==> src/rtl/div_arbiter.sv <==
// Round-robin arbiter that shares one multi-cycle divider core
// among N_REQ requesters; divide-by-zero is answered locally.
module div_arbiter #(
  parameter int WIDTH   = 32,
  parameter int N_REQ   = 4,
  parameter int TIMEOUT = 64
) (
  input  logic                   clk,
  input  logic                   rst,
  input  logic [N_REQ-1:0]       req_valid,
  output logic [N_REQ-1:0]       req_ready,
  input  logic [N_REQ*WIDTH-1:0] req_dividend,
  input  logic [N_REQ*WIDTH-1:0] req_divisor,
  output logic [N_REQ-1:0]       rsp_valid,
  input  logic [N_REQ-1:0]       rsp_ready,
  output logic [WIDTH-1:0]       rsp_quotient,
  output logic [WIDTH-1:0]       rsp_remainder,
  output logic                   rsp_dbz,
  output logic                   rsp_err,
  output logic                   div_start,
  output logic [WIDTH-1:0]       div_dividend,
  output logic [WIDTH-1:0]       div_divisor,
  input  logic                   div_done,
  input  logic [WIDTH-1:0]       div_quotient,
  input  logic [WIDTH-1:0]       div_remainder
);

  localparam int IW = $clog2(N_REQ);
  localparam int CW = $clog2(TIMEOUT + 1);

  typedef enum logic [1:0] {
    IDLE,
    ISSUE,
    WAIT,
    RESP
  } state_t;

  state_t            state_q, state_d;
  logic [IW-1:0]     rr_q, rr_d;
  logic [IW-1:0]     g_q, g_d;
  logic [WIDTH-1:0]  opa_q, opa_d;
  logic [WIDTH-1:0]  opb_q, opb_d;
  logic [WIDTH-1:0]  quo_q, quo_d;
  logic [WIDTH-1:0]  rem_q, rem_d;
  logic              dbz_q, dbz_d;
  logic              err_q, err_d;
  logic [CW-1:0]     cnt_q, cnt_d;

  logic [2*N_REQ-1:0] dbl;
  logic [IW-1:0]      off;
  logic [IW:0]        sum;
  logic [IW-1:0]      grant;
  logic               grant_vld;
  logic [WIDTH-1:0]   sel_a;
  logic [WIDTH-1:0]   sel_b;

  // Rotate requests so bit 0 is rr_q, then take the first set bit.
  always_comb begin
    dbl       = {req_valid, req_valid} >> rr_q;
    off       = '0;
    grant_vld = 1'b0;
    for (int k = 0; k < N_REQ; k++) begin
      if (!grant_vld && dbl[k]) begin
        grant_vld = 1'b1;
        off       = IW'(k);
      end
    end
    sum = {1'b0, rr_q} + {1'b0, off};
    if (sum >= (IW+1)'(N_REQ)) begin
      grant = IW'(sum - (IW+1)'(N_REQ));
    end else begin
      grant = IW'(sum);
    end
    sel_a = req_dividend[grant*WIDTH +: WIDTH];
    sel_b = req_divisor[grant*WIDTH +: WIDTH];
  end

  always_comb begin
    req_ready = '0;
    if (state_q == IDLE && grant_vld && !rst) begin
      req_ready[grant] = 1'b1;
    end
  end

  always_comb begin
    rsp_valid = '0;
    if (state_q == RESP) begin
      rsp_valid[g_q] = 1'b1;
    end
  end

  always_comb begin
    state_d = state_q;
    rr_d    = rr_q;
    g_d     = g_q;
    opa_d   = opa_q;
    opb_d   = opb_q;
    quo_d   = quo_q;
    rem_d   = rem_q;
    dbz_d   = dbz_q;
    err_d   = err_q;
    cnt_d   = cnt_q;
    unique case (state_q)
      IDLE: begin
        if (grant_vld) begin
          g_d   = grant;
          opa_d = sel_a;
          opb_d = sel_b;
          if (sel_b == '0) begin
            quo_d   = '1;
            rem_d   = sel_a;
            dbz_d   = 1'b1;
            state_d = RESP;
          end else begin
            state_d = ISSUE;
          end
        end
      end
      ISSUE: begin
        cnt_d   = '0;
        state_d = WAIT;
      end
      WAIT: begin
        cnt_d = cnt_q + CW'(1);
        if (div_done) begin
          quo_d   = div_quotient;
          rem_d   = div_remainder;
          state_d = RESP;
        end else if (cnt_d == CW'(TIMEOUT - 1)) begin
          quo_d   = '0;
          rem_d   = '0;
          err_d   = 1'b1;
          state_d = RESP;
        end
      end
      RESP: begin
        if (rsp_ready[g_q]) begin
          if (g_q == IW'(N_REQ - 1)) begin
            rr_d = '0;
          end else begin
            rr_d = g_q + IW'(1);
          end
          dbz_d   = 1'b0;
          err_d   = 1'b0;
          state_d = IDLE;
        end
      end
      default: state_d = IDLE;
    endcase
  end

  always_ff @(posedge clk) begin
    if (rst) begin
      state_q <= IDLE;
      rr_q    <= '0;
      g_q     <= '0;
      opa_q   <= '0;
      opb_q   <= '0;
      quo_q   <= '0;
      rem_q   <= '0;
      dbz_q   <= 1'b0;
      err_q   <= 1'b0;
      cnt_q   <= '0;
    end else begin
      state_q <= state_d;
      rr_q    <= rr_d;
      g_q     <= g_d;
      opa_q   <= opa_d;
      opb_q   <= opb_d;
      quo_q   <= quo_d;
      rem_q   <= rem_d;
      dbz_q   <= dbz_d;
      err_q   <= err_d;
      cnt_q   <= cnt_d;
    end
  end

  assign div_start     = (state_q == ISSUE);
  assign div_dividend  = opa_q;
  assign div_divisor   = opb_q;
  assign rsp_quotient  = quo_q;
  assign rsp_remainder = rem_q;
  assign rsp_dbz       = dbz_q;
  assign rsp_err       = err_q;

endmodule

==> config.mk <==
export PLATFORM = asap7
export DESIGN_NAME = div_arbiter
export DESIGN_NICKNAME = d
export VERILOG_FILES = /design/src/rtl/div_arbiter.sv
export SDC_FILE = /design/constraint.sdc
export NUM_CORES = 1
export LEC_CHECK = 0
export BUFFER_PORTS_ARGS = -buffer_cell BUFx2_ASAP7_75t_R
export CAP_MARGIN = 10
export CORE_ASPECT_RATIO = 1.1
export CORE_MARGIN = 2
export CORE_UTILIZATION = 40
export CORNER = TC
export CTS_CLUSTER_DIAMETER = 15
export DETAILED_ROUTE_END_ITERATION = 10
export HOLD_SLACK_MARGIN = 15.0
export PLACE_DENSITY_LB_ADDON = 0.15
export RECOVER_POWER = 25
export SLEW_MARGIN = 20
export SYNTH_ARGS = -nofsm -noshare
export SYNTH_HDL_FRONTEND = slang
export SYNTH_SLANG_ARGS = --single-unit
export TNS_END_PERCENT = 100
==> constraint.sdc <==
# times in ps, capacitances in fF
create_clock -name clk -period 750 [get_ports clk]
set_input_delay 37.5 -clock clk [delete_from_list [all_inputs] [get_ports clk]]
set_output_delay 37.5 -clock clk [all_outputs]
set_load 0.5 [all_outputs]
==> metrics.log, run 1 <==
[metrics] fraction of layout cells with a size suffix above 1: 55.1%
[metrics] share of synthesized registers carrying an async set or reset: 0%
[metrics] Cell Pwr Density: 4900 nW/um^2
[metrics] Core Rows: between 70 and 80
[metrics] data arrival time of the critical path: 703 ps
[metrics] hold buffers post-CTS: 242
[metrics] vias in the first global route: roughly 13000
[metrics] setup violation total in the final timing report: 0
[metrics] reported max-cap violation count: 0
[metrics] CP Class: flop to flop
[metrics] total instance count after detailed placement: around 1700
[metrics] launching point of the worst reg2reg path: rr_q[0]
[metrics] Longest Clk Path Bufs: 2
[metrics] residual antenna-violating net count after detailed routing: 0
[metrics] status: complete, no violations
[metrics] number of hold-slack violations in the final timing report: 0
[metrics] TritonCTS clock tree: built
[metrics] number of distinct library cells after synthesis: 31
[metrics] DRC Markers: 0
[metrics] top fanout value on the critical path: 65
[metrics] count of final max-slew check failures: 0
[metrics] Max rail drop VDD: 2.07 mV
[metrics] worst clock skew: a little over 5 ps
[metrics] Cell Area, Placed: 172 um^2
[metrics] most common cell after layout, fill and taps aside: BUFx2_ASAP7_75t_R
[metrics] die width: 22.0 um
[metrics] number of resized instances in the post-cts repair step: 0
[metrics] Worst Max-Slew Pin Slew: 238 ps
[metrics] Final min period: approximately 630 ps
[metrics] post-synth net total: 1511
[metrics] reg2reg path depth: 11
[metrics] worst min-delay path category: input port to flop
[metrics] synthesized flop and latch total: 143
[metrics] CTS root buffer: BUFx4_ASAP7_75t_R
[metrics] drt first pass iters: 4
[metrics] per-cell routed wire length: 2.72 um
[metrics] global-route wire length before repair: 7670 um
[metrics] final cell utilization of the core: 56.1%
[metrics] detailed placer's ending HPWL: 4010 um
[metrics] synthesized netlist cell count: 1180
[metrics] worst hold path startpoint: req_divisor[5]
[metrics] DRC marker count from the first detailed-route iteration: 367
[metrics] total routing resource utilization after global routing: around an eighth
[metrics] leak pwr: 167 nW
[metrics] standard cell core area: 349 um^2
[metrics] clock transition at the registers of the reported paths: 16 ps
[metrics] clock insertion delay at the later pin of the skew report: 86 ps
[metrics] buffer count from post-CTS setup fixing: 0
[metrics] Yosys warning count: 1
[metrics] count of filler cells inserted in the layout: around 1900
[metrics] M4 track utilization from global routing: 7.69%
[metrics] Main synth FF type: DFFHQNx1_ASAP7_75t_R
[metrics] number of top-level pins: 470
[metrics] sequential fraction of the synthesis area: 29.3%
[metrics] Hold Crit Endpoint: div_divisor[5]
[metrics] CP startpoint kind: flop
[metrics] maximum number of pins on one net before global-route repair: 76
[metrics] worst-case register-to-register setup slack: 120 ps
[metrics] synthesized area divided by synthesized cell count: ~0.12 um^2
[metrics] commonest non-fill, non-tap cells in the layout: BUFx2_ASAP7_75t_R, AO21x1_ASAP7_75t_R, AND2x2_ASAP7_75t_R
[metrics] non-filler instance count after layout: 1961
[metrics] final design instance area without fill: 196 um^2
[metrics] FF-to-FF End: rsp_quotient[9]
[metrics] multi-input combinational cell area: 83.5 um^2
[metrics] count of input and output buffers: 469
[metrics] worst-case headroom to the max-slew limit: roughly a quarter
[metrics] Worst Setup Slack, final: 120 ps
[metrics] overflow left after global routing: 0
[metrics] routed wire length: approximately 5300 um
[metrics] starting utilization of the core area: 40.9%
[metrics] Final period util: 84.0%
[metrics] kind of capture point of the worst setup path: flop
[metrics] Die Area: 523 um^2
[metrics] number of cells on the worst hold path: 4
[metrics] gp weighted congestion: 0.597
[metrics] Final TNS setup: 0 ps
[metrics] M2 Use GR: between 20% and 30%
[metrics] layer carrying the most global-route usage: M2
[metrics] Die Ht: 23.8 um
[metrics] Via Count: approximately 14000
[metrics] sequential standard cell area: 41.7 um^2
[metrics] layout-stage area growth over the synthesis result: 37.4%
[metrics] average vias per placed instance: a little over 7
[metrics] CTS buffer count: 17
[metrics] number of nets in the layout: ~2100
[metrics] Peak Freq: approximately 1600 MHz
[metrics] clock sinks: 143
[metrics] Antenna Cells: 0
[metrics] required time of the critical path: 823 ps
[metrics] Post-Syn Area: 142 um^2
[metrics] pre-CTS WS: between 150 and 200 ps
[metrics] routing usage on M3: 20.8%
[metrics] RSZ-0062 raised after global routing: no
[metrics] H-tree Lvls: 4
[cell families after synthesis]
family | Yosys count | share of synthesized area (%)
AOI/OAI and AO/OA | 475 | 40.5
buffers and inverters | 272 | 12.1
xor gates and xnor gates | 2 | 0.225
adders and majority gates | 1 | 0.0922
DFF | 143 | 29.3
and+or+nand+nor | 287 | 17.8
[per-stage QoR]
stage	hold WS, ps	power, W
detailed placement	58.0	0.000678
finish	20.6	0.000959
floorplan	46.9	0.000584
CTS	15.1	0.000959
global placement	58.2	0.000677
global route	15.2	0.000990
[where the power goes]
group | leakage [nW] | switching, W | internal, W | total (W)
clock network | 8.65 | 0.0000987 | 0.000149 | 0.000247
registers | 32.3 | 0.0000240 | 0.000296 | 0.000320
logic | 126 | 0.000188 | 0.000203 | 0.000391
[flip-flops by register name (all words and copies together), names as in the netlist]
register       count
rr_q               2
cnt_q              7
state_q            2
div_divisor       32
rsp_quotient      32
rsp_err            1
div_dividend      32
rsp_remainder     32
g_q                2
rsp_dbz            1
[worst max-delay path: stages (launching register included)]
cell	delay, ps
DFFHQNx1_ASAP7_75t_R	80
AO21x1_ASAP7_75t_R	35
AO221x1_ASAP7_75t_R	36
AND2x2_ASAP7_75t_R	88
AO221x1_ASAP7_75t_R	61
AO22x1_ASAP7_75t_R	32
OR5x1_ASAP7_75t_R	47
OR4x1_ASAP7_75t_R	50
AO21x2_ASAP7_75t_R	64
BUFx6f_ASAP7_75t_R	53
AOI211x1_ASAP7_75t_R	22
BUFx2_ASAP7_75t_R	26
[layer usage]
layer,vias to the layer above,wire [um]
M7,-,0
M6,2,0
M5,2,355
M4,252,857
M3,1127,2200
M2,7216,1920
M1,5412,-
[worst max path at each step]
| stage | start | end | slack [ps] | cells after the start |
|---|---|---|---|---|
| 5_1_grt | rr_q[0] | rsp_quotient[9] | 103 | 11 |
| 4_1_cts | rr_q[0] | rsp_quotient[2] | 127 | 11 |
| 3_3_place_gp | rr_q[0] | rsp_quotient[2] | 159 | 10 |
| 2_1_floorplan | rr_q[0] | rsp_remainder[4] | 298 | 14 |
| 6_report | rr_q[0] | rsp_quotient[9] | 120 | 11 |
| 3_5_place_dp | rr_q[0] | rsp_quotient[2] | 152 | 10 |
[Yosys cell counts (8+ instances only)]
cell type / instances / area share, %
NOR2x1_ASAP7_75t_R: 10 / 0.61
OA22x2_ASAP7_75t_R: 8 / 0.82
DFFHQNx1_ASAP7_75t_R: 143 / 29
AOI211x1_ASAP7_75t_R: 65 / 8.0
OA211x2_ASAP7_75t_R: 49 / 4.0
AO221x1_ASAP7_75t_R: 49 / 5.0
BUFx2_ASAP7_75t_R: 100 / 5.1
AO22x1_ASAP7_75t_R: 13 / 1.2
AND3x1_ASAP7_75t_R: 66 / 4.1
AOI21x1_ASAP7_75t_R: 36 / 2.9
OR3x1_ASAP7_75t_R: 11 / 0.68
INVx1_ASAP7_75t_R: 150 / 4.6
AND2x2_ASAP7_75t_R: 167 / 10
AO21x1_ASAP7_75t_R: 211 / 13
NAND2x1_ASAP7_75t_R: 14 / 0.86
AOI221x1_ASAP7_75t_R: 32 / 4.6
[final cells by class]
class	count	share of cell area, %
flip-flops and latches	143	21.3
clock buffers	24	2.62
inverters	150	3.36
multi-input cells	765	42.7
repair buffers	728	27.5
clock inverters	7	0.365
well taps	144	2.15
Note: power is estimated with default switching activity, not from simulation.
==> run 2, diff against run 1 <==
--- a/config.mk
+++ b/config.mk
@@ -5,6 +5,7 @@
 export SDC_FILE = /design/constraint.sdc
 export NUM_CORES = 1
 export LEC_CHECK = 0
+export ABC_AREA = 1
 export BUFFER_PORTS_ARGS = -buffer_cell BUFx2_ASAP7_75t_R
 export CAP_MARGIN = 10
 export CORE_ASPECT_RATIO = 1.1
==> constraint.sdc (replaced) <==
# times in ps, capacitances in fF
create_clock -name clk -period 590 [get_ports clk]
set_input_delay 29.5 -clock clk [delete_from_list [all_inputs] [get_ports clk]]
set_output_delay 29.5 -clock clk [all_outputs]
set_load 0.5 [all_outputs]
==> metrics.log, run 2 <==
[metrics] clock transition at the registers of the reported paths: 13 ps (-3 ps)
[metrics] leak pwr: 202 nW (+21%)
[metrics] sequential fraction of the synthesis area: 23.4% (-5.9 points)
[metrics] Longest Clk Path Bufs: 2 (unchanged)
[metrics] data arrival time of the critical path: 629 ps (-74 ps)
[metrics] TritonCTS clock tree: built
[metrics] number of nets in the layout: 2588 (+21%)
[metrics] average vias per placed instance: 6.91 (-3.3%)
[metrics] number of top-level pins: 470 (unchanged)
[metrics] DRC marker count from the first detailed-route iteration: 329 (-10%)
[metrics] total chip power: 0.00166 W (+73%)
[metrics] global-route wire length before repair: 9070 um (+18%)
[metrics] most frequent CP cell: NAND2x1_ASAP7_75t_R
[metrics] share of synthesized registers carrying an async set or reset: 0% (unchanged)
[metrics] vias in the first global route: 15600 (+20%)
[metrics] standard cell core area: 438 um^2 (+26%)
[metrics] non-filler instance count after layout: 2430 (+24%)
[metrics] synthesized area divided by synthesized cell count: 0.113 um^2 (-6.6%)
[metrics] top fanout value on the critical path: 41 (-37%)
[metrics] total instance count after detailed placement: 2130 (+26%)
[metrics] CTS buffer count: 17 (unchanged)
[metrics] maximum number of pins on one net before global-route repair: 70 (-7.9%)
[metrics] Final period util: 97.2% (+13 points)
[metrics] residual antenna-violating net count after detailed routing: 0 (unchanged)
[metrics] most frequent cells after synthesis: NAND2x1_ASAP7_75t_R, INVx1_ASAP7_75t_R, OAI21x1_ASAP7_75t_R, AO21x1_ASAP7_75t_R, DFFHQNx1_ASAP7_75t_R
[metrics] detailed placer's ending HPWL: 4740 um (+18%)
[metrics] most common cell after layout, fill and taps aside: BUFx2_ASAP7_75t_R
[metrics] count of input and output buffers: 469 (unchanged)
[metrics] clock insertion delay at the later pin of the skew report: 81 ps (-5 ps)
[metrics] CTS root buffer: BUFx8_ASAP7_75t_R
[metrics] Critical Path, Cell by Cell: BUFx6f -> NAND2x1 -> AOI21x1 -> NOR2x1 -> OAI21x1 -> NAND3x2 -> NAND2x1 -> BUFx10 -> NAND2x1 -> INVx1 -> OAI21x1 -> NAND2x1 -> NOR2x1 -> NAND2x1 -> NOR2x1 -> NAND2x1 -> OAI21x1 -> BUFx6f -> BUFx6f -> NAND3x1 -> AOI21x1
[metrics] CP bufs+invs: 5 (+3)
[metrics] parity-gate share of the synthesized area counting xor and xnor cells: 0.0901% (-0.14 points)
[metrics] Peak Freq: 1740 MHz (+9.8%)
[metrics] post-synth net total: 1910 (+26%)
[metrics] Max rail drop VDD: 2.81 mV (+36%)
[metrics] largest area contributor in the synthesized netlist: DFFHQNx1_ASAP7_75t_R
[metrics] final cell utilization of the core: 54.9% (-1.2 points)
[metrics] Cell Pwr Density: 6880 nW/um^2 (+40%)
[metrics] adder and majority cell fraction of the synthesized area: 0% (-0.092 points)
[metrics] kind of capture point of the worst setup path: flop
[metrics] fraction of layout cells with a size suffix above 1: 42.8% (-12 points)
[metrics] count of final max-slew check failures: 0 (unchanged)
[metrics] delay of the slowest cell on the worst path: 63 ps (-25 ps)
[metrics] DRC Markers: 0 (unchanged)
[metrics] gp weighted congestion: 0.565 (-5.5%)
[metrics] critical-path cell with the highest stage delay: DFFHQNx1_ASAP7_75t_R
[metrics] Worst Max-Slew Pin Slew: 230 ps (-7.74 ps)
[metrics] Via Count: 16800 (+20%)
[metrics] CP Class: flop to flop
[metrics] Antenna Cells: 0 (unchanged)
[metrics] number of distinct library cells after synthesis: 29 (-6.5%)
[metrics] reg2reg path depth: 21 (+10)
[metrics] synthesized-area fraction occupied by ao, oa, aoi and oai cells: 37.4% (-3.1 points)
[metrics] Final min period: 574 ps (-56.4 ps)
[metrics] routed wire length: 6170 um (+16%)
[metrics] cell class contributing the biggest share of worst-path delay: simple AND/OR/NAND/NOR gates
[metrics] status: complete, no violations
[metrics] synthesized netlist cell count: 1579 (+34%)
[metrics] worst hold path startpoint: rst
[metrics] synthesized flop and latch total: 143 (unchanged)
[metrics] Crit. Startpoint: rr_q[0]
[metrics] Synth top area share: 23.4% (-5.9 points)
[metrics] Yosys warning count: 1 (unchanged)
[metrics] top-count cell post-synth: NAND2x1_ASAP7_75t_R
[metrics] Die Ht: 26.1 um (+9.8%)
[metrics] die width: 24.1 um (+9.7%)
[metrics] CP startpoint kind: flop
[metrics] number of cells on the critical path: 21 (+10)
[metrics] launching point of the worst reg2reg path: rr_q[0]
[metrics] layout-stage area growth over the synthesis result: 35.3%
[metrics] Die Area: 630 um^2 (+20%)
[metrics] Main synth FF type: DFFHQNx1_ASAP7_75t_R
[metrics] total routing resource utilization after global routing: 11.3% (-0.45 points)
[metrics] Core Rows: 81 (+13%)
[metrics] clock sinks: 143 (unchanged)
[metrics] setup violation total in the final timing report: 0 (unchanged)
[metrics] worst clock skew: 9.72 ps (+4.61 ps)
[metrics] commonest non-fill, non-tap cells in the layout: BUFx2_ASAP7_75t_R, NAND2x1_ASAP7_75t_R, INVx1_ASAP7_75t_R
[metrics] main combinational cell family by area after synthesis: compound AO/OA/AOI/OAI gates
[metrics] Final TNS setup: 0 ps (unchanged)
[metrics] H-tree Lvls: 4 (unchanged)
[metrics] required time of the critical path: 645 ps (-177 ps)
[metrics] worst min-delay path category: input port to flop
[metrics] overflow left after global routing: 0 (unchanged)
[metrics] number of cells on the worst hold path: 2 (-2)
[metrics] RSZ-0062 raised after global routing: no
[metrics] reported max-cap violation count: 0 (unchanged)
[metrics] largest cells by area after synthesis: DFFHQNx1_ASAP7_75t_R, OAI21x1_ASAP7_75t_R, NAND2x1_ASAP7_75t_R
[metrics] per-cell routed wire length: 2.54 um (-6.6%)
[metrics] drt first pass iters: 4 (unchanged)
[metrics] worst-case headroom to the max-slew limit: 28.1% (+2.4 points)
[metrics] number of hold-slack violations in the final timing report: 0 (unchanged)
[metrics] starting utilization of the core area: 40.6% (-0.24 points)
[metrics] basic-gate share of the synthesized area counting and, or, nand and nor cells: 28.4% (+11 points)
[metrics] Post-Syn Area: 178 um^2 (+25%)
## run 2: per-stage QoR
stage / hold WS [ps] / setup slack, ps / cell area, um^2
after floorplan: 51.7 / 23.2 / 178
after global placement: 53.3 / 17.3 / 213
after detailed placement: 53.5 / 14.7 / 213
after CTS: 15.2 / 2.59 / 240
after global routing: 15.3 / 0.683 / 241
final: 12.4 / 16.3 / 241
## run 2: cells by family after synthesis
| kind of cell | Yosys count |
|---|---|
| XOR/XNOR | 1 |
| buffers and inverters | 334 |
| AND/OR/NAND/NOR | 490 |
| flip-flops | 143 |
| AO/OA/AOI/OAI | 611 |
## run 2: power by group
part / internal, W / switching [W] / total, W / leakage [nW]
Sequential: 0.000387 / 0.0000215 / 0.000408 / 32.2
Combinational: 0.000369 / 0.000487 / 0.000857 / 158
Clock: 0.000257 / 0.000134 / 0.000391 / 11.6
## run 2: area by class of cell
| cell class | count | area, um^2 |
|---|---|---|
| clock buffers | 25 | 7.06 |
| flip-flops and latches | 143 | 41.7 |
| repair buffers | 789 | 60.5 |
| clock inverters | 5 | 0.452 |
| multi-input cells | 1102 | 117 |
| inverters | 204 | 9.04 |
| well taps | 162 | 4.72 |
| fillers | 2390 | 197 |
## run 2: path summary, 6_finish.rpt
check	end	slack, ps
setup / recovery	rsp_remainder[12]	16
hold / removal	rsp_quotient[0]	12
setup reg to reg	rsp_remainder[12]	16
hold reg to reg	rsp_dbz	54
## run 2: worst reg2reg max path: cells and delay by family (launching register included)
family | cells | stage delay (ps)
AO/OA/AOI/OAI | 5 | 90
buffers and inverters | 5 | 139
flip-flops | 1 | 63
AND/OR/NAND/NOR | 11 | 255
## run 2: layer usage
layer,part of all wire [%],global-route usage (%),up-vias,wire length [um]
M4,12,5.27,295,749
M6,0.065,0,0,4
M5,6.3,3.79,4,388
M3,46,22.4,1099,2840
M2,35,23.9,8819,2190
M7,0,0,-,0
M1,-,-,6574,-
## run 2: repair_timing
item,4_1_cts,5_1_grt
cloned,0,0
hold endpoints to repair,123,0
setup buffers,0,2
pin swaps,0,2
gates resized for setup,1,10
hold buffers,267,0
setup endpoints to repair,13,65
==> run 3, diff against run 2 <==
--- a/config.mk
+++ b/config.mk
@@ -9,12 +9,13 @@
 export BUFFER_PORTS_ARGS = -buffer_cell BUFx2_ASAP7_75t_R
 export CAP_MARGIN = 10
 export CORE_ASPECT_RATIO = 1.1
-export CORE_MARGIN = 2
+export CORE_MARGIN = 1
 export CORE_UTILIZATION = 40
 export CORNER = TC
 export CTS_CLUSTER_DIAMETER = 15
 export DETAILED_ROUTE_END_ITERATION = 10
 export HOLD_SLACK_MARGIN = 15.0
+export MAX_ROUTING_LAYER = M5
 export PLACE_DENSITY_LB_ADDON = 0.15
 export RECOVER_POWER = 25
 export SLEW_MARGIN = 20
==> metrics.log, run 3 (synthesis gave the netlist of run 2 again) <==
[metrics] number of nets in the layout: 2593 (+0.19%)
[metrics] Via Count: 16700 (-0.65%)
[metrics] fraction of layout cells with a size suffix above 1: 42.9% (+0.18 points)
[metrics] global-route wire length before repair: 8410 um (-7.3%)
[metrics] layout-stage area growth over the synthesis result: 36.2%
[metrics] clock transition at the registers of the reported paths: 13 ps (about the same)
[metrics] standard cell core area: 438 um^2 (unchanged)
[metrics] DRC marker count from the first detailed-route iteration: 347 (+5.5%)
[metrics] setup violation total in the final timing report: 0 (unchanged)
[metrics] per-cell routed wire length: 2.27 um (-11%)
[metrics] residual antenna-violating net count after detailed routing: 0 (unchanged)
[metrics] drt first pass iters: 4 (unchanged)
[metrics] delay of the slowest cell on the worst path: 63 ps (about the same)
[metrics] average vias per placed instance: 6.85 (-0.93%)
[metrics] Longest Clk Path Bufs: 2 (unchanged)
[metrics] count of input and output buffers: 469 (unchanged)
[metrics] CP bufs+invs: 5 (unchanged)
[metrics] Worst Max-Slew Pin Slew: 274 ps (+44.0 ps)
[metrics] vias in the first global route: 15700 (+1.2%)
[metrics] status: complete, no violations
[metrics] H-tree Lvls: 4 (unchanged)
[metrics] DRC Markers: 0 (unchanged)
[metrics] worst min-delay path category: input port to flop
[metrics] leak pwr: 205 nW (+1.2%)
[metrics] count of final max-slew check failures: 0 (unchanged)
[metrics] sum of M3 wire segment lengths after detailed routing: 2580 um (-9.2%)
[metrics] top fanout value on the critical path: 61 (+49%)
[metrics] Critical Path, Cell by Cell: BUFx6f -> NAND2x1 -> AOI21x1 -> NOR2x1 -> OAI21x1 -> NAND3x2 -> BUFx12f -> AND3x1 -> INVx1 -> AOI21x1 -> NOR2x1 -> NAND2x1 -> NOR2x1 -> NAND2x1 -> NOR2x1 -> AOI21x1 -> BUFx6f -> BUFx6f -> OAI21x1 -> AOI21x1
[metrics] detailed placer's ending HPWL: 4210 um (-11%)
[metrics] Antenna Cells: 0 (unchanged)
[metrics] Core Rows: 81 (unchanged)
[metrics] number of hold-slack violations in the final timing report: 0 (unchanged)
[metrics] non-filler instance count after layout: 2437 (+0.29%)
[metrics] clock insertion delay at the later pin of the skew report: 80 ps (about the same)
[metrics] starting utilization of the core area: 40.6% (unchanged)
[metrics] CTS root buffer: BUFx8_ASAP7_75t_R
[metrics] length of routed M4 wiring: 582 um (-22%)
[metrics] Final period util: 96.0% (-1.2 points)
[metrics] Max rail drop VDD: 2.97 mV (+5.4%)
[metrics] gp weighted congestion: 0.613 (+8.5%)
[metrics] Peak Freq: 1760 MHz (+1.2%)
[metrics] worst-case headroom to the max-slew limit: 14.3% (-14 points)
[metrics] detailed-routing wirelength on M2: 2100 um (-4.0%)
[metrics] critical-path cell with the highest stage delay: DFFHQNx1_ASAP7_75t_R
[metrics] TritonCTS clock tree: built
[metrics] data arrival time of the critical path: 623 ps (-6 ps)
[metrics] maximum number of pins on one net before global-route repair: 70 (unchanged)
[metrics] die width: 22.1 um (-8.3%)
[metrics] CP Class: flop to flop
[metrics] cell class contributing the biggest share of worst-path delay: simple AND/OR/NAND/NOR gates
[metrics] CP startpoint kind: flop
[metrics] most common cell after layout, fill and taps aside: BUFx2_ASAP7_75t_R
[metrics] Die Area: 533 um^2 (-15%)
[metrics] final cell utilization of the core: 55.3% (+0.40 points)
[metrics] overflow left after global routing: 0 (unchanged)
[metrics] worst clock skew: 7.39 ps (-2.33 ps)
[metrics] routed wire length: 5540 um (-10%)
[metrics] number of top-level pins: 470 (unchanged)
[metrics] Final min period: 567 ps (-7.08 ps)
[metrics] required time of the critical path: 646 ps (about the same)
[metrics] RSZ-0062 raised after global routing: yes
[metrics] Cell Pwr Density: 6990 nW/um^2 (+1.6%)
[metrics] Die Ht: 24.1 um (-7.7%)
[metrics] kind of capture point of the worst setup path: flop
[metrics] CTS buffer count: 17 (unchanged)
[metrics] reported max-cap violation count: 0 (unchanged)
[metrics] total routing resource utilization after global routing: 16.0% (+4.7 points)
[metrics] clock sinks: 143 (unchanged)
[metrics] total instance count after detailed placement: 2131 (+0.047%)
[metrics] commonest non-fill, non-tap cells in the layout: BUFx2_ASAP7_75t_R, NAND2x1_ASAP7_75t_R, INVx1_ASAP7_75t_R
## run 3: repair_timing
action | CTS | global route
setup buffers | 0 | 5
hold buffers | 266 | 2
endpoints found under the hold margin | 121 | 2
endpoints found under the setup margin | 28 | 66
pin swaps | 0 | 3
resized for setup | 2 | 6
## run 3: metal layers
| metal | share of wire [%] | vias to the layer above | track usage [%] |
|---|---|---|---|
| M1 | - | 6586 | - |
| M4 | 11 | 245 | 3.63 |
| M2 | 38 | 8808 | 28.8 |
| M6 | 0 | 0 | - |
| M5 | 5.0 | 0 | 3.80 |
| M7 | 0 | - | - |
| M3 | 47 | 1043 | 23.9 |
## run 3: worst paths after layout
| kind | depth (start not counted) | slack [ps] | start | endpoint |
|---|---|---|---|---|
| setup / recovery | 20 | 23 | rr_q[0] | rsp_remainder[15] |
| hold / removal | 5 | 16 | req_dividend[94] | div_dividend[30] |
| hold reg to reg | 1 | 55 | rsp_dbz | rsp_dbz |
| setup reg to reg | 20 | 23 | rr_q[0] | rsp_remainder[15] |
## run 3: area by class of cell
type / instances / area (um^2)
flip-flops and latches: 143 / 41.7
clock inverters: 6 / 0.787
fillers: 2442 / 196
inverters: 204 / 9.04
multi-input cells: 1102 / 117
well taps: 162 / 4.72
clock buffers: 26 / 7.73
repair buffers: 794 / 61.2
## run 3: report_power, final
group          total (W)  internal (W)  switching, W
registers       0.000408      0.000387     0.0000218
logic           0.000861      0.000379      0.000483
clock network   0.000425      0.000285      0.000140
total            0.00169       0.00105      0.000644
## run 3: stage by stage
stage               cell area (um^2)  setup slack [ps]  total power (W)  hold slack (ps)  TNS, ps
floorplan                        178              23.2          0.00101             51.7        0
global placement                 213              5.42          0.00120             54.7        0
detailed placement               213              4.93          0.00120             55.1        0
CTS                              241              3.70          0.00169             15.0        0
global route                     242            -0.724          0.00176             15.3    -1.30
finish                           242              23.4          0.00169             16.3        0
## run 3: worst min-delay path: stages
cell,delay (ps)
BUFx2_ASAP7_75t_R,15
AND2x2_ASAP7_75t_R,19
OAI21x1_ASAP7_75t_R,16
BUFx2_ASAP7_75t_R,19
AOI21x1_ASAP7_75t_R,8
